===== src/rtl/uart_rx_fifo.sv =====
// uart_rx_fifo: first-word fall-through byte FIFO behind a UART receiver, sticky overflow on drop.
// Optional registered almost_full output (count >= HWM) when UART_RX_FIFO_HWM_EN is defined.
module uart_rx_fifo #(
    parameter int DEPTH = 16,
    parameter int AW = 4,
    parameter int HWM = 12
) (
    input  logic          clk,
    input  logic          rst_n,
    input  logic [7:0]    in_data,
    input  logic          in_rdy,
    output logic [7:0]    out_data,
    output logic          out_valid,
    input  logic          out_ready,
    output logic [AW:0]   count,
    output logic          overflow,
`ifdef UART_RX_FIFO_HWM_EN
    output logic          almost_full,
`endif
    input  logic          ovf_clr
);
    localparam logic [AW:0] FULL = (AW+1)'(DEPTH);
    logic [7:0]    mem [DEPTH];
    logic [AW-1:0] rd_ptr, wr_ptr;
    logic          pop, push, drop;
    logic [AW:0]   count_nxt;
    assign out_valid = count != '0;
    assign out_data  = mem[rd_ptr];
    assign pop       = out_valid & out_ready;
    // a full FIFO still accepts a byte when the head leaves in the same cycle
    assign push      = in_rdy & ((count != FULL) | pop);
    assign drop      = in_rdy & ~push;
    assign count_nxt = (push & ~pop) ? count + 1'b1 : (pop & ~push) ? count - 1'b1 : count;
    // storage array, contents need no reset
    always_ff @(posedge clk)
        if (push) mem[wr_ptr] <= in_data;
    // pointers, occupancy and sticky overflow; a drop beats a simultaneous clear
    always_ff @(posedge clk or negedge rst_n)
        if (!rst_n) begin
            rd_ptr   <= '0;
            wr_ptr   <= '0;
            count    <= '0;
            overflow <= 1'b0;
        end else begin
            if (push) wr_ptr <= wr_ptr + 1'b1;
            if (pop) rd_ptr <= rd_ptr + 1'b1;
            count    <= count_nxt;
            overflow <= drop | (overflow & ~ovf_clr);
        end
`ifdef UART_RX_FIFO_HWM_EN
    localparam logic [AW:0] HWM_C = (AW+1)'(HWM);
    // almost_full tracks the occupancy that will hold after this edge
    always_ff @(posedge clk or negedge rst_n)
        if (!rst_n) almost_full <= 1'b0;
        else almost_full <= count_nxt >= HWM_C;
`endif
endmodule


===== config.mk =====
export PLATFORM = asap7
export DESIGN_NAME = uart_rx_fifo
export DESIGN_NICKNAME = d
export VERILOG_FILES = /design/src/rtl/uart_rx_fifo.sv
export SDC_FILE = /design/constraint.sdc
export NUM_CORES = 1
export LEC_CHECK = 0
export BUFFER_PORTS_ARGS = -buffer_cell BUFx2_ASAP7_75t_R
export CORE_ASPECT_RATIO = 0.6
export CORE_MARGIN = 1
export CORE_UTILIZATION = 55
export CORNER = BC
export CTS_CLUSTER_DIAMETER = 40
export CTS_CLUSTER_SIZE = 25
export DETAILED_ROUTE_END_ITERATION = 7
export PLACE_DENSITY = 0.74
export RECOVER_POWER = 50
export SLEW_MARGIN = 20
export SYNTH_ARGS = -nofsm -noshare
export SYNTH_HDL_FRONTEND = slang
export SYNTH_SLANG_ARGS = --single-unit

===== constraint.sdc =====
# times in ps, capacitances in fF
create_clock -name clk -period 260 [get_ports clk]
set_input_delay 39 -clock clk [delete_from_list [all_inputs] [get_ports clk]]
set_output_delay 39 -clock clk [all_outputs]
set_load 1 [all_outputs]

==> summary.txt, run 1 <==
Global routing
  • First-pass GRT wire length: about 3.4 mm
  • Tot GR Track Use: 10.99%
  • Largest net degree at the start of global routing: 36
  • Global route overflow: 0
  • Vias in the first global route: 6,555

Critical path
  • Critical-path cell list: BUFx6f, BUFx10, NAND2x1, OA211x2, OR3x1, AND3x1, AO21x1, BUFx2
  • Setup crit end kind: primary output
  • Worst setup SP type: register
  • R2R setup slack: around 24 ps
  • Crit path DAT: between 200 and 300 ps
  • CP Max Fanout: 34
  • Worst path top cell family by delay: buffers and inverters
  • WP buf/inv: 3
  • FF-to-FF Start: count[2]
  • CP Class: register to primary output
  • Worst R2R End: count[3]
  • Worst r2r path cells: 8
  • Req. time, crit path: 221 ps
  • Critical Path Max Stage Delay: about 42 ps
  • Critical-path top delay cell: DFFASRHQNx1

Hold path
  • Min-delay worst type: primary input to register
  • Hold Path Stages: 4
  • WHS Endpoint: overflow
  • Hold_sp: ovf_clr

Final layout
  • Ant diodes: 0
  • Share of post-route cells with drive strength above 1: 31.88%
  • Nets@finish: between 800 and 900
  • Final core occ: between 60% and 70%
  • Area grow syn2layout: 9.209%
  • Flip-flop and latch area: 42.63 um2
  • Fillers: slightly below 900
  • Multi-input gate area in the final layout: around 50 um2

Timing
  • Period minus WS final: slightly below 300 ps
  • Final Setup Violations: 8
  • Slew of the pin with the lowest slew margin: ~74 ps
  • Max-slew violation count: 0
  • Slew HR: 76.75%
  • Setup WS post-layout: -37.77 ps
  • Tcrit/Tclk final: 114.5%
  • Clk_skew: slightly below 4 ps
  • Max Freq: approximately 3400 MHz
  • Min Hold Slack: approximately 2.9 ps
  • Hold Vio Cnt, Final: 0
  • RSZ-0062 raised after global routing: yes

Clock tree
  • CTS tree: built
  • Clock slew at reported path FFs: between 10 and 15 ps
  • H-tree Lvls: 4
  • Total CTS buffers: 17
  • Sink Count: between 100 and 150
  • Clk buf depth: 2
  • Root buffer cell: BUFx4
  • Worst-Skew Late Latency: about 63 ps

Drt
  • Total Routed Length: between 2 and 2.5 mm
  • Vias per inst: ~8
  • Routed len/inst: roughly 2.4 um
  • DR iter-0 viols: between 200 and 250
  • DRC Markers: 0
  • DRT antenna net count: 0
  • DRT Pass-1 Iters: 4
  • DR vias: 7,238

Run
  • Max_cap viols: 0

Power
  • Gate power share: around half
  • Clock network power share: approximately 17%
  • Total power: approximately 5.6 mW
  • Max VDD drop: roughly 11 mV
  • P per Cell Area: 49,090 nW/um2
  • P_leak: 70.36 nW
  • Reg power frac: about a third
  • Switching Share: 33.36%
  • Int Power: about 3.7 mW
  • P_sw: around 1.9 mW

Logic synthesis
  • Synth area leader: DFFHQNx1
  • Synthesized cell area: approximately 100 um2
  • Top-area cell type share of the netlist area: 35.88%
  • Avg Inst Size Synth: ~0.13 um2
  • Post-synthesis cell type count: 37
  • Seq/Total Area, Yosys: 40.99%
  • Ys Warns: 1
  • Number of synthesized register bits: roughly 140
  • Top cells by area, synth: DFFHQNx1, AO21x1, NAND2x1, OA211x2, DFFASRHQNx1
  • Mapped Cells: between 700 and 800

Floorplanning
  • Die area: approximately 250 um2
  • Io pins: 28
  • Die X: approximately 20 um
  • Core box area: between 150 and 200 um2
  • Die Y: 12.65 um
  • Rows: 39
  • Initial core utilization: a little under three fifths

Placed design
  • IO Port Bufs: 27
  • Detail Placement HPWL: ~1.4 mm
  • Final GP Congestion: roughly 0.61

Run status
  • Failing checks: setup timing
  • Status: finished with violations
[per-layer routing]
layer / share of wire, % / track usage, % / wire length, um
M7: 0.045 / 0.06835 / 1
M6: 0.13 / 0.1481 / 3
M5: 2.0 / 2.629 / 45
M4: 14 / 3.798 / 320
M3: 46 / 20.88 / 1040
M2: 37 / 26.50 / 828
[cells in the final DEF (no fill, tap or decap), drive strengths merged]
cell         n
AO21       132
DFFHQN     128
BUF        103
NAND2       87
INV         78
NOR2        77
OA211       57
AND3        42
OA21        39
OR3         19
DFFASRHQN   14
TIEHI       14
OAI21       12
AND4        10
AND2         9
XNOR2        9
OR2          8
OR4          6
AOI21        2
OAI22        1
AOI211       1
NAND3        1
FA           1
[power by group through the flow]
stage	Sequential (mW)	Combinational (mW)	Clock, mW
floorplan	1.94	2.15	0
global placement	1.98	2.37	0
detailed placement	1.98	2.39	0
CTS	1.95	2.65	0.927
global route	1.97	2.79	0.952
finish	1.95	2.70	0.925
[area by class of cell]
class,count,area share (%)
multi-input cells,513,44.03
flip-flops and latches,142,37.53
repair buffers,76,7.894
clock buffers,27,4.711
inverters,73,2.926
well taps,78,2.002
tie cells,14,0.5391
clock inverters,5,0.3722
[kinds of logic after synthesis]
kind of cell,after synthesis,synth area share [%]
other,1,0.04205
adders and majority gates,1,0.1962
DFF,142,40.99
and+or+nand+nor,259,23.20
buffers and inverters,142,10.77
xor gates and xnor gates,9,1.388
AOI/OAI and AO/OA,244,23.42
[cells in the mapped netlist]
| master | n |
|---|---|
| AND2x2 | 8 |
| BUFx4f | 5 |
| BUFx4 | 1 |
| OR3x1 | 19 |
| NOR2x1 | 60 |
| NAND2x1 | 86 |
| BUFx12f | 8 |
| AND3x2 | 2 |
| INVx3 | 1 |
| XNOR2x2 | 9 |
| AND3x1 | 40 |
| NOR2x2 | 17 |
| INVx1 | 70 |
| OR2x2 | 8 |
| BUFx6f | 13 |
| AO21x2 | 16 |
| BUFx3 | 11 |
| AO21x1 | 116 |
| AND4x1 | 8 |
| OAI22x1 | 1 |
| BUFx2 | 30 |
| NAND2x2 | 1 |
| AND4x2 | 2 |
| OR4x1 | 6 |
| AND2x4 | 1 |
| AOI211x1 | 1 |
| AOI21x1 | 2 |
| OA211x2 | 57 |
| BUFx5 | 1 |
| DFFHQNx1 | 128 |
| FAx1 | 1 |
| INVx2 | 2 |
| OA21x2 | 39 |
| DFFASRHQNx1 | 14 |
| TIEHIx1 | 1 |
| NAND3x1 | 1 |
| OAI21x1 | 12 |
[what timing repair did]
item                                   4_1_cts  5_1_grt
gates resized for setup                     17        4
endpoints found under the hold margin       15        0
gates cloned                                 8        1
hold buffers                                 4        0
setup endpoints to repair                    8        8
pin swaps                                   11        3
setup buffers                                8        2
[worst register-to-register path: cells and delay by family, from the launching register on]
kind | cells | stage delay (ps)
AND/OR/NAND/NOR | 3 | 83
AO/OA/AOI/OAI | 2 | 44
buffers and inverters | 1 | 9
adder cells (fa/ha/maj) | 1 | 22
XOR/XNOR | 1 | 20
flip-flops | 1 | 43
[worst max path at each step]
stage / startpoint / end / slack, ps / cells after the start
5_1_grt: rd_ptr[0] / out_data[5] / -43 / 8
2_1_floorplan: count[2] / count[3] / 22 / 8
3_5_place_dp: rd_ptr[0] / out_data[6] / 16 / 6
4_1_cts: rd_ptr[1] / out_data[6] / -34 / 8
3_3_place_gp: rd_ptr[1] / out_data[5] / 17 / 6
6_report: rd_ptr[0] / out_data[1] / -38 / 8
[state kept, by name (all words and copies together), names as in the netlist]
| name | count |
|---|---|
| count | 5 |
| mem | 128 |
| overflow | 1 |
| rd_ptr | 4 |
| wr_ptr | 4 |
[through the flow]
| stage | TNS, ps | cells | cell area, um2 | setup WS, ps |
|---|---|---|---|---|
| final | -289.8 | 928 | 113.6 | -37.77 |
| after global routing | -331.2 | 928 | 113.6 | -42.78 |
| after CTS | -266.3 | 925 | 113.4 | -34.17 |
| after detailed placement | 0 | 873 | 103.9 | 15.65 |
| after global placement | 0 | 873 | 103.9 | 16.82 |
| after floorplan | 0 | 811 | 104.6 | 21.88 |
Power figures use the tool's default switching activity.
==> run 2, diff against run 1 <==
==> constraint.sdc (replaced) <==
# times in ps, capacitances in fF
create_clock -name clk -period 350 [get_ports clk]
set_input_delay 52.5 -clock clk [delete_from_list [all_inputs] [get_ports clk]]
set_output_delay 52.5 -clock clk [all_outputs]
set_load 1 [all_outputs]
==> summary.txt, run 2 (synthesized netlist as in run 1, its figures left out) <==
Final layout
  • Final cell count without fillers: 885 (-4.6%)
  • Area grow syn2layout: 3.784%
  • Most flop-heavy register: mem
  • Fillers: 908 (+3.2%)
  • Share of post-route cells with drive strength above 1: 28.00% (-3.9 points)
  • Commonest non-fill, non-tap cells in the layout: DFFHQNx1, AO21x1, NAND2x1, INVx1, NOR2x1
  • Flip-flop and latch area: 42.63 um2 (unchanged)
  • Post-route cell area: 108.0 um2 (-5.0%)
  • Multi-input gate area in the final layout: 49.99 um2 (about the same)
  • Most common cell after layout, fill and taps aside: DFFHQNx1
  • Max reg flops: 128 (unchanged)
  • Ant diodes: 0 (unchanged)
  • Biggest regs: mem (128), count (5)
  • Nets@finish: 808 (-5.1%)

Placed design
  • Post-Place Cells: 850 (-2.6%)
  • IO Port Bufs: 27 (unchanged)
  • Dpl cell area: 101.3 um2 (-2.5%)
  • Setup WS pre-CTS: 77.26 ps (+61.61 ps)
  • Detail Placement HPWL: 1.341 mm (-3.9%)
  • Final GP Congestion: 0.5779 (-4.9%)

Clock tree
  • Clock slew at reported path FFs: 13 ps (about the same)
  • Total CTS buffers: 17 (unchanged)
  • Root buffer cell: BUFx4
  • H-tree Lvls: 4 (unchanged)
  • Sink Count: 142 (unchanged)
  • Worst-Skew Late Latency: 63 ps (about the same)
  • CTS tree: built
  • Clk buf depth: 2 (unchanged)

Global routing
  • Tot GR Track Use: 10.19% (-0.79 points)
  • First-pass GRT wire length: 3.236 mm (-5.5%)
  • Largest net degree at the start of global routing: 84 (+130%)
  • Vias in the first global route: 6,341 (-3.3%)
  • Global route overflow: 0 (unchanged)

Timing
  • Max-slew violation count: 0 (unchanged)
  • Tcrit/Tclk final: a little over nine tenths
  • Final Setup Violations: 0 (-8)
  • Period minus WS final: 340.1 ps
  • Slew HR: 59.82% (-17 points)
  • Clk_skew: 3.482 ps (-0.3900 ps)
  • Setup TNS: 0 ps (+289.8 ps)
  • Max Freq: approximately 2900 MHz
  • Slew of the pin with the lowest slew margin: 128.6 ps (+54.18 ps)
  • RSZ-0062 raised after global routing: no
  • Hold Vio Cnt, Final: 0 (unchanged)
  • Setup WS post-layout: 9.907 ps (+47.68 ps)

Critical path
  • CP dominant cell by count: OA211x2
  • Req. time, crit path: 298 ps (+76 ps)
  • Critical-path top delay cell: OA211x2
  • Crit path DAT: 288 ps (+29 ps)
  • Critical-path cell list: INVx1, OA211x2, OR3x1, OA211x2, AO21x1, BUFx2
  • Setup crit end kind: primary output
  • CP startpoint: rd_ptr[1]
  • R2R setup slack: 82 ps (+58 ps)
  • Critical Path Max Stage Delay: 51 ps (+9 ps)
  • FF-to-FF Start: count[2]
  • Worst R2R End: mem[12][5]
  • CP Max Fanout: 20 (-41%)
  • Worst setup endpoint: out_data[5]
  • Worst r2r path cells: 4 (-4)
  • Worst setup SP type: register
  • CP Class: register to primary output

Floorplanning
  • Core box area: 186.5 um2 (unchanged)
  • Rows: 39 (unchanged)
  • Die Y: 12.65 um (unchanged)
  • Die X: 19.75 um (unchanged)
  • Io pins: 28 (unchanged)
  • Die area: 249.9 um2 (unchanged)
  • Initial core utilization: 55.77% (unchanged)

Drt
  • DR iter-0 viols: 157 (-35%)
  • DR vias: 6,895 (-4.7%)
  • DRC Markers: 0 (unchanged)
  • Total Routed Length: 2.033 mm (-9.2%)
  • Routed len/inst: 2.297 um (-4.8%)
  • Vias per inst: 7.791 (-0.11%)
  • DRT Pass-1 Iters: 4 (unchanged)
  • DRT antenna net count: 0 (unchanged)

Run status
  • Status: completed

Power
  • P per Cell Area: 36,530 nW/um2 (-26%)
  • Max VDD drop: 8.869 mV (-21%)
  • Total power: 3.943 mW (-29%)
  • P_leak: 65.21 nW (-7.3%)

Run
  • Max_cap viols: 0 (unchanged)

Hold path
  • Min-delay worst type: primary input to register
[run 2: cell count changes in the layout (fill, tap and decap cells not counted), sizes merged]
| cell | previous run | this run |
|---|---|---|
| BUF | 103 | 59 |
| INV | 78 | 79 |
[run 2: final cells by class]
type	count	share of cell area (%)
Clock buffer	26	5.443
Clock inverter	6	0.5673
Inverter	73	3.025
Multi-Input combinational cell	513	46.31
Sequential cell	142	39.49
Tap cell	78	2.107
Tie cell	14	0.5673
Timing Repair Buffer	33	2.485
[run 2: how the worst min path moves through the flow]
stage                     depth (start not counted)      from  endpoint
final                                             3   ovf_clr  overflow
after global routing                              3   ovf_clr  overflow
after CTS                                         3   ovf_clr  overflow
after detailed placement                          1  overflow  overflow
after global placement                            1  overflow  overflow
after floorplan                                   0     rst_n  count[0]
[run 2: metal layers]
layer	GRT usage, %	vias up	part of all wire (%)	wire length (um)
M1	-	2635	-	-
M2	25.29	3745	39	796
M3	18.76	455	46	930
M4	4.112	56	13	268
M5	2.054	4	1.8	36
M6	0	0	0.049	1
M7	0	-	0	0
[run 2: through the flow]
stage | hold slack (ps) | util (%)
after floorplan | 35.60 | -
after global placement | 38.38 | 54.29
after detailed placement | 38.74 | 54.29
after CTS | 4.018 | 57.85
after global routing | 2.052 | 57.88
final | 5.090 | 57.88
[run 2: worst max-delay path, delay by kind of cell (launching register included)]
family,cells,cell delay [ps]
compound gates,3,93
buf+inv,2,61
flops,1,45
simple gates,1,21
[run 2: what timing repair did]
| item | 4_1_cts | 5_1_grt |
|---|---|---|
| hold buffers | 2 | 0 |
| setup buffers | 0 | 0 |
| gates resized for setup | 0 | 4 |
| endpoints found under the hold margin | 15 | 0 |
| endpoints found under the setup margin | 0 | 8 |
[run 2: report_power, final]
group | switching, mW | internal [mW]
combinational | 0.770 | 0.939
clock | 0.269 | 0.490
sequential | 0.282 | 1.19
==> run 3, diff against run 2 <==
--- a/config.mk
+++ b/config.mk
@@ -5,6 +5,7 @@
 export SDC_FILE = /design/constraint.sdc
 export NUM_CORES = 1
 export LEC_CHECK = 0
+export ABC_AREA = 1
 export BUFFER_PORTS_ARGS = -buffer_cell BUFx2_ASAP7_75t_R
 export CORE_ASPECT_RATIO = 0.6
 export CORE_MARGIN = 1
==> summary.txt, run 3 <==
Run status
  • Status: completed

Hold path
  • Min-delay worst type: primary input to async pin

Global routing
  • First-pass GRT wire length: 3.203 mm (-1.0%)
  • Vias in the first global route: 5,889 (-7.1%)
  • Global route overflow: 0 (unchanged)
  • Tot GR Track Use: 10.66% (+0.47 points)
  • Largest net degree at the start of global routing: 35 (-58%)

Placed design
  • Final GP Congestion: 0.5966 (+3.2%)
  • Detail Placement HPWL: 1.432 mm (+6.8%)
  • Post-Place Cells: 845 (-0.59%)
  • Dpl cell area: 100.7 um2 (-0.52%)
  • IO Port Bufs: 27 (unchanged)
  • Setup WS pre-CTS: 66.90 ps (-10.36 ps)

Logic synthesis
  • Async S/R FF share, synth: 9.859% (unchanged)
  • Most common cell in the netlist: AO21x1
  • Synthesized cell area: 100.1 um2 (-3.8%)
  • Top-area cell type share of the netlist area: 37.29% (+1.4 points)
  • Seq/Total Area, Yosys: 42.59% (+1.6 points)
  • Avg Inst Size Synth: 0.1300 um2 (-0.26%)
  • Mapped Cells: 770 (-3.5%)
  • Commonest cells post-synth: AO21x1, DFFHQNx1, NAND2x1
  • Synth area leader: DFFHQNx1
  • Most used DFF post-synth: DFFHQNx1
  • Post-synthesis cell type count: 33 (-11%)
  • Ys Warns: 1 (unchanged)
  • Number of synthesized register bits: 142 (unchanged)
  • Top cells by area, synth: DFFHQNx1, AO21x1, NAND2x1, OA21x2, NOR2x1

Final layout
  • Max reg flops: 128 (unchanged)
  • Commonest non-fill, non-tap cells in the layout: AO21x1, DFFHQNx1, NAND2x1, INVx1, NOR2x1
  • Biggest regs: mem (128), count (5)
  • Ant diodes: 0 (unchanged)
  • Most flop-heavy register: mem
  • Nets@finish: 804 (-0.50%)
  • Post-route cell area: 106.9 um2 (-1.0%)
  • Final core occ: 59.91% (+2.0 points)
  • Final cell count without fillers: 879 (-0.68%)
  • Area grow syn2layout: 6.758%
  • Most common cell after layout, fill and taps aside: AO21x1
  • Share of post-route cells with drive strength above 1: 21.54% (-6.5 points)

Timing
  • Tcrit/Tclk final: 96.01% (-1.2 points)
  • Slew HR: 54.99% (-4.8 points)
  • Max Freq: 2976 MHz (+1.2%)
  • Setup WS post-layout: 13.96 ps (+4.052 ps)
  • RSZ-0062 raised after global routing: no
  • Period minus WS final: 336.0 ps (-4.052 ps)
  • Max-slew violation count: 0 (unchanged)
  • Hold Vio Cnt, Final: 0 (unchanged)
  • Final Setup Violations: 0 (unchanged)
  • Min Hold Slack: 4.991 ps (-0.09981 ps)
  • Clk_skew: 4.818 ps (+1.335 ps)
  • Setup TNS: 0 ps (unchanged)
  • Slew of the pin with the lowest slew margin: 144.0 ps (+15.47 ps)

Floorplanning
  • Die Y: 12.45 um (-1.6%)
  • Die X: 19.42 um (-1.7%)
  • Initial core utilization: 56.11% (+0.34 points)
  • Rows: 38 (-2.6%)
  • Io pins: 28 (unchanged)
  • Die area: 241.7 um2 (-3.3%)
  • Core box area: 178.4 um2 (-4.3%)

Clock tree
  • CTS-repair resized insts: 0 (unchanged)
  • Clk buf depth: 2 (unchanged)
  • Clock slew at reported path FFs: 13 ps (about the same)
  • H-tree Lvls: 4 (unchanged)
  • Sink Count: 142 (unchanged)
  • Root buffer cell: BUFx4
  • CTS tree: built
  • Total CTS buffers: 17 (unchanged)
  • Worst-Skew Late Latency: 63 ps (about the same)

Drt
  • Routed len/inst: 2.370 um (+3.2%)
  • Vias per inst: 7.661 (-1.7%)
  • DRT antenna net count: 0 (unchanged)
  • DR iter-0 viols: 129 (-18%)
  • Total Routed Length: 2.083 mm (+2.5%)
  • DR vias: 6,734 (-2.3%)
  • DRT Pass-1 Iters: 4 (unchanged)
  • DRC Markers: 0 (unchanged)

Critical path
  • Setup crit end kind: primary output
  • Crit path DAT: 284 ps (-4 ps)
  • Req. time, crit path: 298 ps (about the same)
  • CP dominant cell by count: AO21x1
  • Critical-path top delay cell: DFFASRHQNx1
  • CP Class: register to primary output
  • Worst setup SP type: register
  • Critical-path cell list: INVx1, BUFx3, AO21x1, AO21x1, OA21x2, AOI21x1, OAI21x1, NAND2x1, BUFx2
  • CP Max Fanout: 26 (+30%)
  • Critical Path Max Stage Delay: 49 ps (-2 ps)

Power
  • P per Cell Area: 35,150 nW/um2 (-3.8%)
  • Total power: 3.756 mW (-4.7%)
  • Max VDD drop: 8.435 mV (-4.9%)
  • P_leak: 60.62 nW (-7.0%)

Run
  • Max_cap viols: 0 (unchanged)
-- run 3: cell count changes after synthesis, moves of 10 or more --
cell and delta:
OA211x2 -46, AND3x1 -33, OA21x2 +32, AO21x1 +30, OR3x1 -19, NAND2x1 +18
NOR2x2 -16, NOR2x1 +13, AOI21x1 +12, AOI22x1 +12, NAND2x2 +12, AO21x2 -10
-- run 3: worst max-delay path: cells and delay by family (launching register included) --
kind,cells,cell delay (ps)
flops,1,49
compound gates,5,75
buf+inv,3,73
simple gates,1,14
-- run 3: final timing paths --
| path | from | endpoint | slack [ps] | depth (start not counted) |
|---|---|---|---|---|
| setup / recovery | rd_ptr[1] | out_data[5] | 14 | 9 |
| max in group asynchronous | rst_n | rd_ptr[3] | 329 | 2 |
| hold / removal | rst_n | count[4] | 5 | 2 |
| min in group clk | ovf_clr | overflow | 6 | 3 |
| setup reg to reg | count[1] | mem[10][5] | 61 | 7 |
| hold reg to reg | overflow | overflow | 39 | 1 |
-- run 3: final cells by class --
cell class	instances	area, um2
clock inverter	8	1.502
sequential	142	42.63
inverter	76	3.353
tap	76	2.216
timing repair buffer	38	2.901
multi-input combinational	501	48.11
fill	907	71.53
tie	14	0.6124
clock buffer	24	5.540
-- run 3: power breakdown --
group | total, mW | switching [mW] | internal, mW
combinational | 1.62 | 0.817 | 0.806
sequential | 1.38 | 0.214 | 1.16
clock | 0.755 | 0.285 | 0.470
total | 3.76 | 1.32 | 2.44
-- run 3: cells by family (layout without fill, tap and decap cells) --
family | after synthesis | after routing | synth area share (%)
other | 1 | 14 | 0.04369
XOR/XNOR | 6 | 6 | 0.9613
flip-flops | 142 | 142 | 42.59
adder cells (fa/ha/maj) | 1 | 1 | 0.2039
AO/OA/AOI/OAI | 283 | 283 | 28.08
buffers and inverters | 126 | 146 | 8.258
AND/OR/NAND/NOR | 211 | 211 | 19.87
-- run 3: routing by layer --
metal / vias up / track usage, % / wire length [um]
M7: - / 0 / 0
M6: 0 / 0 / 0
M5: 0 / 2.575 / 49
M4: 49 / 3.539 / 293
M3: 464 / 17.14 / 818
M2: 3672 / 29.23 / 922
M1: 2549 / - / -
-- run 3: repair_timing --
action | 4_1_cts | 5_1_grt
endpoints found under the hold margin | 15 | 0
hold buffers | 2 | 0
setup buffers | 0 | 0
